<file path="src/rtl/border_gen_pkg.sv">
// Shared pixel-stream definitions for the vo_clk video pipeline stages.
// RGB888 packing, position counter widths and a clog2 helper.
package border_gen_pkg;

    localparam int PIX_W  = 24;
    localparam int FCNT_W = 8;
    localparam int MAX_DIM = 1920;

    // r occupies the MSBs of the 24-bit pixel word
    typedef struct packed {
        logic [7:0] r;
        logic [7:0] g;
        logic [7:0] b;
    } rgb_t;

    function automatic int clog2_f(input int v);
        int r;
        r = 0;
        for (int i = 0; i < 31; i++) begin
            if (((v - 1) >> i) != 0) r = i + 1;
        end
        return r;
    endfunction

    localparam int POS_W = clog2_f(MAX_DIM);

endpackage

</file>
<file path="src/rtl/vid_pos_cntr.sv">
// Pixel x/y tracker with eof > eol > req > vsync priority.
// Also keeps sticky line/frame length mismatch flags.
module vid_pos_cntr
    import border_gen_pkg::*;
#(
    parameter int H_ACTIVE = 640,
    parameter int V_ACTIVE = 480
) (
    input  logic             clk,
    input  logic             rst,
    input  logic             vsync,
    input  logic             req,
    input  logic             eol,
    input  logic             eof,
    output logic [POS_W-1:0] x,
    output logic [POS_W-1:0] y,
    output logic             line_err,
    output logic             frame_err
);

    localparam logic [POS_W-1:0] X_LAST = POS_W'(H_ACTIVE - 1);
    localparam logic [POS_W-1:0] Y_LAST = POS_W'(V_ACTIVE - 1);

    logic [POS_W-1:0] x_q, x_d;
    logic [POS_W-1:0] y_q, y_d;
    logic             line_err_q, line_err_d;
    logic             frame_err_q, frame_err_d;

    always_comb begin
        x_d         = x_q;
        y_d         = y_q;
        line_err_d  = line_err_q;
        frame_err_d = frame_err_q;
        if (req && eol && (x_q != X_LAST)) line_err_d = 1'b1;
        if (req && eof && ((x_q != X_LAST) || (y_q != Y_LAST))) frame_err_d = 1'b1;
        if (req && eof) begin
            x_d = '0;
            y_d = '0;
        end else if (req && eol) begin
            x_d = '0;
            y_d = (y_q == '1) ? y_q : y_q + POS_W'(1);
        end else if (req) begin
            x_d = (x_q == '1) ? x_q : x_q + POS_W'(1);
        end else if (vsync) begin
            x_d = '0;
            y_d = '0;
        end
    end

    always_ff @(posedge clk) begin
        if (rst) begin
            x_q         <= '0;
            y_q         <= '0;
            line_err_q  <= 1'b0;
            frame_err_q <= 1'b0;
        end else begin
            x_q         <= x_d;
            y_q         <= y_d;
            line_err_q  <= line_err_d;
            frame_err_q <= frame_err_d;
        end
    end

    assign x         = x_q;
    assign y         = y_q;
    assign line_err  = line_err_q;
    assign frame_err = frame_err_q;

endmodule

</file>
<file path="src/rtl/border_gen.sv">
// Solid (optionally blinking) border overlay on the vo_clk pixel stream.
// Config is shadowed at eof so a frame never tears; one cycle of latency.
module border_gen
    import border_gen_pkg::*;
#(
    parameter int H_ACTIVE  = 640,
    parameter int V_ACTIVE  = 480,
    parameter int BORDER_W  = 8,
    parameter int BLINK_BIT = 5
) (
    input  logic             vo_clk,
    input  logic             vo_reset,
    input  logic             in_vsync,
    input  logic             in_req,
    input  logic             in_eol,
    input  logic             in_eof,
    input  logic [PIX_W-1:0] in_pixel,
    input  logic             border_en,
    input  logic             blink_en,
    input  logic [PIX_W-1:0] border_color,
    output logic             out_vsync,
    output logic             out_req,
    output logic             out_eol,
    output logic             out_eof,
    output logic [PIX_W-1:0] out_pixel,
    output logic             line_err,
    output logic             frame_err
);

    localparam logic [POS_W-1:0] BW_L = POS_W'(BORDER_W);
    localparam logic [POS_W-1:0] X_RB = POS_W'(H_ACTIVE - BORDER_W);
    localparam logic [POS_W-1:0] Y_BB = POS_W'(V_ACTIVE - BORDER_W);

    logic [POS_W-1:0] x, y;

    logic              vsync_q, req_q, eol_q, eof_q;
    rgb_t              pixel_q, pixel_d;
    logic              sh_en_q, sh_en_d;
    logic              sh_blink_q, sh_blink_d;
    rgb_t              sh_color_q, sh_color_d;
    logic [FCNT_W-1:0] frame_cntr_q, frame_cntr_d;
    logic              first_q;
    logic              in_border, show, load;

    vid_pos_cntr #(
        .H_ACTIVE (H_ACTIVE),
        .V_ACTIVE (V_ACTIVE)
    ) u_pos (
        .clk       (vo_clk),
        .rst       (vo_reset),
        .vsync     (in_vsync),
        .req       (in_req),
        .eol       (in_eol),
        .eof       (in_eof),
        .x         (x),
        .y         (y),
        .line_err  (line_err),
        .frame_err (frame_err)
    );

    always_comb begin
        in_border = (x < BW_L) | (x >= X_RB) | (y < BW_L) | (y >= Y_BB);
        show      = sh_en_q & in_border & (~sh_blink_q | frame_cntr_q[BLINK_BIT]);
        load      = (in_req & in_eof) | first_q;

        pixel_d      = pixel_q;
        sh_en_d      = sh_en_q;
        sh_blink_d   = sh_blink_q;
        sh_color_d   = sh_color_q;
        frame_cntr_d = frame_cntr_q;

        if (in_req) pixel_d = show ? sh_color_q : rgb_t'(in_pixel);
        // first_q picks up the config that was set up while in reset
        if (load) begin
            sh_en_d    = border_en;
            sh_blink_d = blink_en;
            sh_color_d = rgb_t'(border_color);
        end
        if (in_req && in_eof) frame_cntr_d = frame_cntr_q + FCNT_W'(1);
    end

    always_ff @(posedge vo_clk) begin
        if (vo_reset) begin
            vsync_q      <= 1'b0;
            req_q        <= 1'b0;
            eol_q        <= 1'b0;
            eof_q        <= 1'b0;
            pixel_q      <= '0;
            sh_en_q      <= 1'b0;
            sh_blink_q   <= 1'b0;
            sh_color_q   <= '0;
            frame_cntr_q <= '0;
            first_q      <= 1'b1;
        end else begin
            vsync_q      <= in_vsync;
            req_q        <= in_req;
            eol_q        <= in_eol;
            eof_q        <= in_eof;
            pixel_q      <= pixel_d;
            sh_en_q      <= sh_en_d;
            sh_blink_q   <= sh_blink_d;
            sh_color_q   <= sh_color_d;
            frame_cntr_q <= frame_cntr_d;
            first_q      <= 1'b0;
        end
    end

    assign out_vsync = vsync_q;
    assign out_req   = req_q;
    assign out_eol   = eol_q;
    assign out_eof   = eof_q;
    assign out_pixel = pixel_q;

endmodule

</file>
<file path="config.mk">
export PLATFORM = asap7
export DESIGN_NAME = border_gen
export DESIGN_NICKNAME = d
export VERILOG_FILES = /design/src/rtl/border_gen_pkg.sv /design/src/rtl/vid_pos_cntr.sv /design/src/rtl/border_gen.sv
export SDC_FILE = /design/constraint.sdc
export NUM_CORES = 1
export LEC_CHECK = 0
export ABC_CLOCK_PERIOD_IN_PS = 480
export BUFFER_PORTS_ARGS = -buffer_cell BUFx4_ASAP7_75t_R
export CORE_UTILIZATION = 45
export CORNER = WC
export DETAILED_ROUTE_END_ITERATION = 12
export PLACE_DENSITY = 0.7
export SYNTH_ARGS = -nofsm -noshare
export SYNTH_HDL_FRONTEND = slang
export SYNTH_SLANG_ARGS = --single-unit
</file>
<file path="constraint.sdc">
# times in ps, capacitances in fF
create_clock -name vo_clk -period 480 [get_ports vo_clk]
set_clock_uncertainty 20 [all_clocks]
set_input_delay 96 -clock vo_clk [delete_from_list [all_inputs] [get_ports vo_clk]]
set_output_delay 96 -clock vo_clk [all_outputs]
set_load 2 [all_outputs]
</file>
==> results of run 1 <==
[timing repair]
action / CTS / global route
setup buffers: 0 / 0
endpoints found under the setup margin: 0 / 0
hold buffers: 1 / 0
endpoints found under the hold margin: 2 / 0
[synthesized netlist by cell type (all sizes together)]
library cell  count
AND5              2
AND2             15
DFFHQN           85
OR5               3
AO32              3
NAND3             2
XOR2              3
NOR2             13
OA22              1
AO33              1
OR4               7
OAI21             5
AOI211            1
AND3             15
NAND2            60
AO221             2
OA211            53
OR3              35
OA31              1
XNOR2             2
INV              52
OR2               7
OA21             31
NOR3              2
AO21             14
AND4              6
BUF              82
AOI21            11
[power groups by stage]
stage	clock, mW	combinational [mW]	sequential (mW)
CTS	0.119	0.0643	0.179
detailed placement	0	0.0639	0.186
global route	0.125	0.0672	0.179
finish	0.118	0.0641	0.179
floorplan	0	0.0489	0.186
global placement	0	0.0636	0.185
[worst max-delay path, stage by stage, from the launching register on]
cell and delay [ps]:
DFFHQNx1_ASAP7_75t_R 93, OR4x1_ASAP7_75t_R 81, OR5x1_ASAP7_75t_R 119, NAND3x1_ASAP7_75t_R 54, AO33x2_ASAP7_75t_R 50, AND2x2_ASAP7_75t_R 30
[state kept, by name (all words and copies together) (netlist names)]
| name | count |
|---|---|
| frame_cntr_q | 6 |
| sh_color_q | 24 |
| u_pos.x | 11 |
| out_eol | 1 |
| sh_blink_q | 1 |
| out_vsync | 1 |
| out_pixel | 24 |
| out_eof | 1 |
| out_req | 1 |
| u_pos.y | 11 |
| sh_en_q | 1 |
| u_pos.line_err | 1 |
| u_pos.frame_err | 1 |
| first_q | 1 |
[cell families after synthesis]
logic type | Yosys count | synth area share
xor gates and xnor gates | 5 | 0.01274
buffers and inverters | 134 | 0.1325
DFF | 85 | 0.3939
and+or+nand+nor | 167 | 0.2421
AOI/OAI and AO/OA | 123 | 0.2187
[layout make-up]
class,instances,area (um2),area share
Multi-Input combinational cell,295,29.80,0.4117
Sequential cell,85,24.79,0.3424
Timing Repair Buffer,110,10.72,0.1480
Tap cell,86,2.508,0.03464
Inverter,52,2.289,0.03162
Clock buffer,12,1.677,0.02316
Clock inverter,4,0.6124,0.008459
[routing by layer]
layer  part of all wire  vias to the layer above
M1                    -                     1776
M2                 0.43                     2339
M3                 0.45                      254
M4                0.084                       58
M5                0.041                        0
M6                    0                        0
M7                    0                        -
[worst paths after layout]
kind,from,endpoint
setup / recovery,u_pos.x[6],u_pos.x[6]
hold / removal,vo_reset,first_q
hold reg to reg,u_pos.line_err,u_pos.line_err
setup reg to reg,u_pos.x[6],u_pos.x[6]
[metrics by stage]
step	area [um2]	utilization
floorplan	62.93	-
global placement	70.03	0.5124
detailed placement	70.03	0.5124
CTS	72.39	0.5297
global route	72.39	0.5297
finish	72.39	0.5297
==> flow_summary.rst, run 1 <==
.. list-table::
   :header-rows: 1

   * - Metric
     - Value
   * - Yosys top cell by area
     - DFFHQNx1_ASAP7_75t_R
   * - Hold Path Class
     - input pin to flop
   * - Worst-case setup slack after placement
     - 21.22 ps
   * - IO Pins
     - 86
   * - Total length of routed wires
     - 1196 um
   * - Placed Cells incl. Taps
     - 627
   * - Design internal power
     - 266.3 uW
   * - Global routing usage on M3
     - 0.1418
   * - Routed length on M4
     - 101 um
   * - Layout filler cell count
     - 723
   * - Arrival time at the worst endpoint
     - 522 ps
   * - M2 routing resource usage after global routing
     - 0.1842
   * - Cell types with the largest area share after synthesis
     - DFFHQNx1_ASAP7_75t_R (39%), OA211x2_ASAP7_75t_R (9.8%), BUFx2_ASAP7_75t_R (9.3%)
   * - Highest fanout seen on the critical path
     - 10
   * - Commonest non-fill, non-tap cell in the layout
     - BUFx4_ASAP7_75t_R
   * - Die Height
     - 13.83 um
   * - Final count of pins violating max slew
     - 0
   * - Seq/Total Area, Yosys
     - 0.3939
   * - Least setup slack across all paths after layout
     - 18.75 ps
   * - Worst Hold Slack
     - 22.21 ps
   * - Top library cells by usage in the layout, fill and taps aside
     - BUFx4_ASAP7_75t_R (94), DFFHQNx1_ASAP7_75t_R (85), NAND2x1_ASAP7_75t_R (60)
   * - Maximum number of pins on one net before global-route repair
     - 36
   * - Yosys cell types
     - 30
   * - Max-Slew Margin vs Limit
     - 0.2718
   * - Global-route wire length before repair
     - 1949 um
   * - Via count of the first global-routing pass
     - 4156
   * - DIE AREA
     - 191.1 um2
   * - Fraction of the cycle the final worst path needs
     - 0.9609
   * - Synthesized netlist net count
     - 570
   * - Row count
     - 43
   * - Comb power frac
     - 0.178
   * - Pwr/cell area
     - 4987 nW/um2
   * - Remaining antenna violation count after routing
     - 0
   * - Final Hold Viols
     - 0
   * - GR Util All Layers
     - 0.07794
   * - Highest achievable clock rate
     - 2168 MHz
   * - Count of mapped cells out of synthesis
     - 514
   * - Vias after detailed routing
     - 4427
   * - Worst reg2reg path depth
     - 5
   * - Number of instances resized during post-cts repair
     - 0
   * - Routability cong.
     - 0.5438
   * - Hold Path Cell Cnt
     - 2
   * - Buffers added on ports
     - 85
   * - Clock period minus worst slack
     - 461.2 ps
   * - CTS root buf
     - BUFx4_ASAP7_75t_R
   * - Syn avg cell area
     - 0.1224 um2
   * - Final routed wire length divided by cell count
     - 1.857 um
   * - Share of post-route cells with drive strength above 1
     - 0.4319
   * - Sum of negative setup slack
     - 0 ps
   * - Wl on M2
     - 510 um
   * - H-tree levels
     - 3
   * - P_leak
     - 883.0 nW
   * - Total chip power
     - 361.0 uW
   * - Total length of routed M3 wires
     - 534 um
   * - Maximum vdd drop
     - 0.002133 V
   * - Critical Path Sink Type
     - flop
   * - Area fraction of the dominant cell type after synthesis
     - 0.3939
   * - Initial core utilization
     - 0.4604
   * - Clock transition time at the flip-flop clock pins of the worst setup and hold paths
     - 41 ps
   * - Total clock buffers created by CTS
     - 9
   * - Worst setup path category
     - flop to flop
   * - Number of DRC violations after detailed-routing iteration 0
     - 68
   * - Flop and latch count out of synthesis
     - 85
   * - Grt M4 use
     - 0.02618
   * - Mapped Area
     - 62.93 um2
   * - Number of vias per cell
     - 6.874
   * - Clock insertion delay at the later pin of the skew report
     - 96 ps
   * - Sw power
     - 93.87 uW
   * - Core box area
     - 136.7 um2
   * - Area growth syn-to-layout
     - 15.04%
   * - Remaining DRCs
     - 0
   * - Synthesis Warnings
     - 1
   * - CTS tree
     - built
   * - Kind of start point of the critical path
     - flop
   * - Top Usage Layer GRT
     - M2
   * - Sinks on Clock Net
     - 85
   * - CTS Buffer Depth
     - 2
   * - Number of endpoints failing setup at the final stage
     - 0
   * - Clock Power Share
     - 0.327
   * - Detailed Routing Iterations Pass 1
     - 3
   * - Number of standard cells in the layout, taps in and fillers out
     - 644
   * - Least-Margin Pin Slew
     - 233.0 ps
   * - Max-cap viol count
     - 0
   * - Sequential cell fraction of total power
     - 0.495
   * - Final global-route overflow total
     - 0
   * - Setup repair after global routing missed its margin
     - no
   * - R2R setup slack
     - 19 ps
   * - Status
     - complete, no violations
   * - Number of antenna repair diodes
     - 0
   * - Critical Path RT
     - 540 ps
   * - Final HPWL from detailed placement
     - 876.9 um
   * - Die width
     - 13.83 um
   * - Net switching share of the total power
     - 0.2600
   * - Final #Nets
     - 609
(Power assumes the default switching activity.)
==> run 2, diff against run 1 <==
- CTS_BUF_LIST: default -> BUFx16f_ASAP7_75t_R
==> flow_summary.rst, run 2 (synthesis gave the netlist of run 1 again) <==
.. list-table::
   :header-rows: 1

   * - Metric
     - Value
   * - Status
     - complete, no violations
   * - Die width
     - 13.83 um (unchanged)
   * - Row count
     - 43 (unchanged)
   * - Fraction of the cycle the final worst path needs
     - 0.9503 (-0.01064)
   * - Wl on M2
     - 507 um (-0.59%)
   * - Post-CTS setup-driven buffer insertion count
     - 0 (unchanged)
   * - Least-Margin Pin Slew
     - 229.6 ps (-3.467 ps)
   * - Util after Layout
     - 0.5412 (+0.01152)
   * - CTS root buf
     - BUFx16f_ASAP7_75t_R
   * - Clock Power Share
     - 0.436 (+0.109)
   * - Core box area
     - 136.7 um2 (unchanged)
   * - Max-Slew Margin vs Limit
     - 0.2826 (+0.01083)
   * - Critical-path top delay cell
     - OR5x1_ASAP7_75t_R
   * - Final HPWL from detailed placement
     - 876.9 um (unchanged)
   * - Layout filler cell count
     - 719 (-0.55%)
   * - Net switching share of the total power
     - 0.2426 (-0.01740)
   * - Number of endpoints failing setup at the final stage
     - 0 (unchanged)
   * - Least setup slack across all paths after layout
     - 23.86 ps (+5.109 ps)
   * - Final #Nets
     - 608 (-0.16%)
   * - Worst-case setup slack after placement
     - 21.22 ps (unchanged)
   * - Multi-input gate area
     - 29.80 um2 (unchanged)
   * - Post-route cell area
     - 73.96 um2 (+2.2%)
   * - H-tree levels
     - 3 (unchanged)
   * - Series of cell instances along the critical path
     - OR4x1 > OR5x1 > NAND3x1 > AO33x2 > AND2x2
   * - Design internal power
     - 328.4 uW (+23%)
   * - Pwr/cell area
     - 5879 nW/um2 (+18%)
   * - Final count of pins violating max slew
     - 0 (unchanged)
   * - Sinks on Clock Net
     - 85 (unchanged)
   * - Comb power frac
     - 0.147 (-0.031)
   * - DIE AREA
     - 191.1 um2 (unchanged)
   * - Reg2reg end
     - u_pos.x[6]
   * - Critical Path RT
     - 510 ps (-30 ps)
   * - Worst reg2reg startpoint
     - u_pos.x[6]
   * - Critical Path Sink Type
     - flop
   * - Setup repair after global routing missed its margin
     - no
   * - Buffers added on ports
     - 85 (unchanged)
   * - Area growth syn-to-layout
     - 17.54%
   * - Share of post-route cells with drive strength above 1
     - 0.4309 (-0.001020)
   * - Total chip power
     - 434.8 uW (+20%)
   * - R2R setup slack
     - 24 ps (+5 ps)
   * - Clock period minus worst slack
     - 456.1 ps (-5.109 ps)
   * - Worst reg2reg path depth
     - 5 (unchanged)
   * - Routed length on M4
     - 97 um (-4.0%)
   * - Arrival time at the worst endpoint
     - 486 ps (-36 ps)
   * - Max-cap viol count
     - 0 (unchanged)
   * - Number of antenna repair diodes
     - 0 (unchanged)
   * - Number of vias per cell
     - 6.916 (+0.61%)
   * - Reg area
     - 24.79 um2 (unchanged)
   * - Worst setup path category
     - flop to flop
   * - Routability cong.
     - 0.5438 (unchanged)
   * - CTS tree
     - built
   * - Global-route wire length before repair
     - 1949 um (unchanged)
   * - GR Util All Layers
     - 0.07827 (+0.0003300)
   * - Final Hold Viols
     - 0 (unchanged)
   * - Total length of routed wires
     - 1200 um (+0.33%)
   * - Total length of routed M3 wires
     - 545 um (+2.1%)
   * - CP Capture Point
     - u_pos.x[6]
   * - Die Height
     - 13.83 um (unchanged)
   * - Remaining antenna violation count after routing
     - 0 (unchanged)
   * - Sum of negative setup slack
     - 0 ps (unchanged)
   * - Sequential cell fraction of total power
     - 0.417 (-0.078)
   * - Final global-route overflow total
     - 0 (unchanged)
   * - Number of instances resized during post-cts repair
     - 0 (unchanged)
   * - Hold buffers post-CTS
     - 0 (-1)
   * - Maximum vdd drop
     - 0.002580 V (+21%)
   * - Via count of the first global-routing pass
     - 4168 (+0.29%)
   * - Timing startpoint of the critical path
     - u_pos.x[6]
   * - Number of DRC violations after detailed-routing iteration 0
     - 92 (+35%)
   * - Sw power
     - 105.5 uW (+12%)
   * - Total clock buffers created by CTS
     - 9 (unchanged)
   * - Final routed wire length divided by cell count
     - 1.866 um (+0.49%)
   * - Clock insertion delay at the later pin of the skew report
     - 68 ps (-27 ps)
   * - Worst stage delay on the critical path
     - 119 ps (about the same)
   * - Hold Path Class
     - input pin to flop
   * - Initial core utilization
     - 0.4604 (unchanged)
   * - Detailed Routing Iterations Pass 1
     - 3 (unchanged)
   * - Kind of start point of the critical path
     - flop
   * - Maximum number of pins on one net before global-route repair
     - 36 (unchanged)
   * - Post-Place Cell Area
     - 70.03 um2 (unchanged)
   * - Remaining DRCs
     - 0 (unchanged)
   * - Highest achievable clock rate
     - 2192 MHz (+1.1%)
   * - Top library cells by usage in the layout, fill and taps aside
     - DFFHQNx1_ASAP7_75t_R (85), BUFx4_ASAP7_75t_R (85), NAND2x1_ASAP7_75t_R (60)
   * - Vias after detailed routing
     - 4447 (+0.45%)
   * - CTS Buffer Depth
     - 2 (unchanged)
   * - P_leak
     - 923.3 nW (+4.6%)
   * - Clock transition time at the flip-flop clock pins of the worst setup and hold paths
     - 17 ps (-24 ps)
   * - Highest fanout seen on the critical path
     - 10 (unchanged)
   * - IO Pins
     - 86 (unchanged)
run 2: cell count changes in the layout (fill, tap and decap cells not counted):
cell / previous run / this run
BUFx16f_ASAP7_75t_R: 0 / 10
BUFx10_ASAP7_75t_R: 1 / 0
BUFx4f_ASAP7_75t_R: 1 / 0
BUFx2_ASAP7_75t_R: 18 / 17
INVx2_ASAP7_75t_R: 1 / 3
BUFx4_ASAP7_75t_R: 94 / 85
BUFx24_ASAP7_75t_R: 1 / 0
run 2: per-stage QoR:
stage / hold slack [ps] / std cells
3_5_place_dp: 60.32 / 627
6_report: 32.06 / 643
4_1_cts: 30.74 / 643
2_1_floorplan: 55.07 / 514
3_3_place_gp: 58.36 / 627
5_1_grt: 29.14 / 643
run 2: how the worst min path moves through the flow:
| stage | from | endpoint | slack (ps) | depth (start not counted) |
|---|---|---|---|---|
| final | vo_reset | first_q | 32 | 1 |
| after global routing | vo_reset | first_q | 29 | 1 |
| after CTS | vo_reset | first_q | 31 | 1 |
| after detailed placement | u_pos.line_err | u_pos.line_err | 60 | 1 |
| after global placement | u_pos.line_err | u_pos.line_err | 58 | 1 |
| after floorplan | u_pos.line_err | u_pos.line_err | 55 | 1 |
run 2: critical path: cells and delay by family (launching register included):
kind | cells | cell delay (ps)
AOI/OAI and AO/OA | 1 | 50
DFF | 1 | 85
and+or+nand+nor | 4 | 284
run 2: power groups by stage:
| stage | clock network, mW | logic (mW) | registers, mW |
|---|---|---|---|
| floorplan | 0 | 0.0489 | 0.186 |
| global placement | 0 | 0.0636 | 0.185 |
| detailed placement | 0 | 0.0639 | 0.186 |
| CTS | 0.191 | 0.0643 | 0.182 |
| global route | 0.196 | 0.0671 | 0.182 |
| finish | 0.190 | 0.0639 | 0.181 |
run 2: final cells by class:
cell class	count	share of cell area
Clock buffer	10	0.04337
Tap cell	86	0.03391
Timing Repair Buffer	109	0.1439
Clock inverter	6	0.009856
Sequential cell	85	0.3351
Multi-Input combinational cell	295	0.4029
Inverter	52	0.03095
run 2: metal layers:
layer  track usage  share of wire
M2          0.1837           0.42
M3          0.1436           0.45
M4         0.02453          0.081
M5         0.03334          0.041
M6               0              0
M7               0              0
==> run 3, diff against run 2 <==
- ABC_AREA: default -> 1
- CAP_MARGIN: default -> 10
- CORE_UTILIZATION: 45 -> 40
- PLACE_DENSITY: 0.7 -> default
==> flow_summary.rst, run 3 <==
.. list-table::
   :header-rows: 1

   * - Metric
     - Value
   * - R2R setup slack
     - 32 ps (+8 ps)
   * - Commonest non-fill, non-tap cell in the layout
     - INVx1_ASAP7_75t_R
   * - Max-Slew Margin vs Limit
     - 0.3450 (+0.06236)
   * - Least-Margin Pin Slew
     - 209.6 ps (-19.96 ps)
   * - Count of mapped cells out of synthesis
     - 593 (+15%)
   * - CTS root buf
     - BUFx16f_ASAP7_75t_R
   * - Number of antenna repair diodes
     - 0 (unchanged)
   * - Fraction of the cycle the final worst path needs
     - 0.9339 (-0.01637)
   * - Async set-reset flop share out of synthesis
     - 0 (unchanged)
   * - Synthesized netlist net count
     - 649 (+14%)
   * - Status
     - complete, no violations
   * - Post-CTS setup-driven buffer insertion count
     - 0 (unchanged)
   * - Setup repair after global routing missed its margin
     - no
   * - H-tree levels
     - 3 (unchanged)
   * - IO Pins
     - 86 (unchanged)
   * - Worst setup path category
     - flop to flop
   * - DIE AREA
     - 227.8 um2 (+19%)
   * - Row count
     - 48 (+12%)
   * - Final #Nets
     - 711 (+17%)
   * - Mapped Area
     - 68.57 um2 (+9.0%)
   * - Worst reg2reg startpoint
     - u_pos.x[4]
   * - Startpoint of the most critical hold path
     - vo_reset
   * - Wl on M2
     - 558 um (+10%)
   * - Synthesis Warnings
     - 1 (unchanged)
   * - CTS Buffer Depth
     - 2 (unchanged)
   * - Clock transition time at the flip-flop clock pins of the worst setup and hold paths
     - 18 ps (about the same)
   * - Sinks on Clock Net
     - 85 (unchanged)
   * - Via count of the first global-routing pass
     - 4597 (+10%)
   * - Die Height
     - 15.09 um (+9.2%)
   * - Hold Path Cell Cnt
     - 2 (+1)
   * - Kind of start point of the critical path
     - flop
   * - Cell types with the largest area share after synthesis
     - DFFHQNx1_ASAP7_75t_R (36%), NAND2x1_ASAP7_75t_R (13%), AOI21x1_ASAP7_75t_R (13%)
   * - Die width
     - 15.09 um (+9.2%)
   * - Buffers added on ports
     - 85 (unchanged)
   * - Final HPWL from detailed placement
     - 989.5 um (+13%)
   * - Total length of routed wires
     - 1281 um (+6.8%)
   * - Dominant register cell in the synthesized netlist
     - DFFHQNx1_ASAP7_75t_R
   * - Top library cells by usage in the layout, fill and taps aside
     - INVx1_ASAP7_75t_R (119), NAND2x1_ASAP7_75t_R (102), DFFHQNx1_ASAP7_75t_R (85), BUFx4_ASAP7_75t_R (85), AOI21x1_ASAP7_75t_R (76)
   * - Count leader, synth
     - INVx1_ASAP7_75t_R
   * - Number of endpoints failing setup at the final stage
     - 0 (unchanged)
   * - Vias after detailed routing
     - 4592 (+3.3%)
   * - Critical Path RT
     - 516 ps (+6 ps)
   * - Hold buffers post-CTS
     - 0 (unchanged)
   * - Seq/Total Area, Yosys
     - 0.3615 (-0.03241)
   * - Worst stage delay on the critical path
     - 88 ps (-31 ps)
   * - Remaining DRCs
     - 0 (unchanged)
   * - Maximum vdd drop
     - 0.002199 V (-15%)
   * - Yosys cell types
     - 26 (-13%)
   * - Worst reg2reg path depth
     - 8 (+3)
   * - GR Util All Layers
     - 0.07306 (-0.005212)
   * - Maximum number of pins on one net before global-route repair
     - 31 (-14%)
   * - Total length of routed M3 wires
     - 587 um (+7.7%)
   * - Layout filler cell count
     - 910 (+27%)
   * - Number of vias per cell
     - 6.074 (-12%)
   * - Top post-synthesis cells by count
     - INVx1_ASAP7_75t_R (120), NAND2x1_ASAP7_75t_R (102), DFFHQNx1_ASAP7_75t_R (85)
   * - Highest achievable clock rate
     - 2231 MHz (+1.8%)
   * - P_leak
     - 969.1 nW (+5.0%)
   * - Final routed wire length divided by cell count
     - 1.694 um (-9.2%)
   * - Initial core utilization
     - 0.4066 (-0.05386)
   * - Syn avg cell area
     - 0.1156 um2 (-5.5%)
   * - Detailed Routing Iterations Pass 1
     - 4 (+1)
   * - Core box area
     - 168.7 um2 (+23%)
   * - Critical-path top delay cell
     - DFFHQNx1_ASAP7_75t_R
   * - Clock period minus worst slack
     - 448.3 ps (-7.857 ps)
   * - Final Hold Viols
     - 0 (unchanged)
   * - Global-route wire length before repair
     - 2155 um (+11%)
   * - Routability cong.
     - 0.5509 (+1.3%)
   * - Hold Path Class
     - input pin to flop
   * - Highest fanout seen on the critical path
     - 7 (-3)
   * - Number of DRC violations after detailed-routing iteration 0
     - 108 (+17%)
   * - Number of instances resized during post-cts repair
     - 0 (unchanged)
   * - Series of cell instances along the critical path
     - INVx1 > AND3x1 > NAND3x1 > AOI21x1 > NAND2x1 > BUFx2 > NAND2x1 > AOI21x1
   * - Final count of pins violating max slew
     - 0 (unchanged)
   * - Remaining antenna violation count after routing
     - 0 (unchanged)
   * - Reg2reg end
     - u_pos.x[7]
   * - Capture endpoint of the worst hold path
     - out_vsync
   * - Share of post-route cells with drive strength above 1
     - 0.2667 (-0.1642)
   * - Clock insertion delay at the later pin of the skew report
     - 67 ps (about the same)
   * - Sum of negative setup slack
     - 0 ps (unchanged)
   * - Final global-route overflow total
     - 0 (unchanged)
   * - Yosys top cell by area
     - DFFHQNx1_ASAP7_75t_R
   * - Critical Path Sink Type
     - flop
   * - Max-cap viol count
     - 0 (unchanged)
   * - Flop and latch count out of synthesis
     - 85 (unchanged)
   * - Util after Layout
     - 0.4812 (-0.05994)
   * - Routed length on M4
     - 74 um (-24%)
   * - Area growth syn-to-layout
     - 18.37%
   * - Area fraction of the dominant cell type after synthesis
     - 0.3615 (-0.03241)
   * - Arrival time at the worst endpoint
     - 484 ps (-2 ps)
   * - Total clock buffers created by CTS
     - 9 (unchanged)
   * - Pwr/cell area
     - 5287 nW/um2 (-10%)
   * - CTS tree
     - built
==> run 3: worst max path at each step <==
stage,start,end,slack (ps),cells after the start
2_1_floorplan,in_req,sh_color_q[20],38,8
3_3_place_gp,in_req,sh_color_q[19],12,7
3_5_place_dp,in_req,sh_color_q[18],9,7
4_1_cts,u_pos.x[7],out_pixel[5],29,9
5_1_grt,u_pos.x[4],u_pos.x[7],7,8
6_report,u_pos.x[4],u_pos.x[7],32,8
==> run 3: routing by layer <==
metal  GRT usage  share of wire  vias up
M7             0              0        -
M6             0              0        0
M5       0.03098          0.047        0
M4       0.01914          0.058       52
M3        0.1370           0.46      183
M2        0.1705           0.44     2407
M1             -              -     1950
==> run 3: cells by family (layout without fill, tap and decap cells) <==
family	count (synthesis)	after routing	share of synthesized area
AOI/OAI and AO/OA	147	147	0.2358
xor gates and xnor gates	5	5	0.01169
buffers and inverters	175	242	0.1386
and+or+nand+nor	181	181	0.2524
DFF	85	85	0.3615
==> run 3: area by class of cell <==
cell class                      instances  area, um2  share of cell area
Timing Repair Buffer                  105      10.44              0.1286
Clock inverter                          7     0.6269            0.007724
Sequential cell                        85      24.79              0.3054
Multi-Input combinational cell        333      34.28              0.4223
Clock buffer                            9      2.887             0.03557
Inverter                              121      5.351             0.06592
Tap cell                               96      2.799             0.03449
==> run 3: per-stage QoR <==
step                      total power [mW]  hold slack [ps]  instances  instance area (um2)  setup slack, ps
after floorplan                     0.2354            56.18        593                68.57            37.62
after global placement              0.2532            58.99        740                77.65            11.81
after detailed placement            0.2538            59.07        740                77.65            9.323
after CTS                           0.4318            36.65        756                81.17            29.28
after global routing                0.4413            39.07        756                81.17            6.553
final                               0.4291            38.46        756                81.17            31.72
==> run 3: worst max-delay path: cells and delay by family (launching register included) <==
kind                   cells  cell delay (ps)
AND/OR/NAND/NOR            4              169
buffers and inverters      2               99
flip-flops                 1               88
AO/OA/AOI/OAI              2               59
==> run 3: where the power goes <==
part           internal [mW]  total (mW)  switching [mW]
logic                 0.0321      0.0683          0.0355
clock network          0.107       0.180          0.0736
registers              0.176       0.180         0.00430
total                  0.315       0.429           0.113
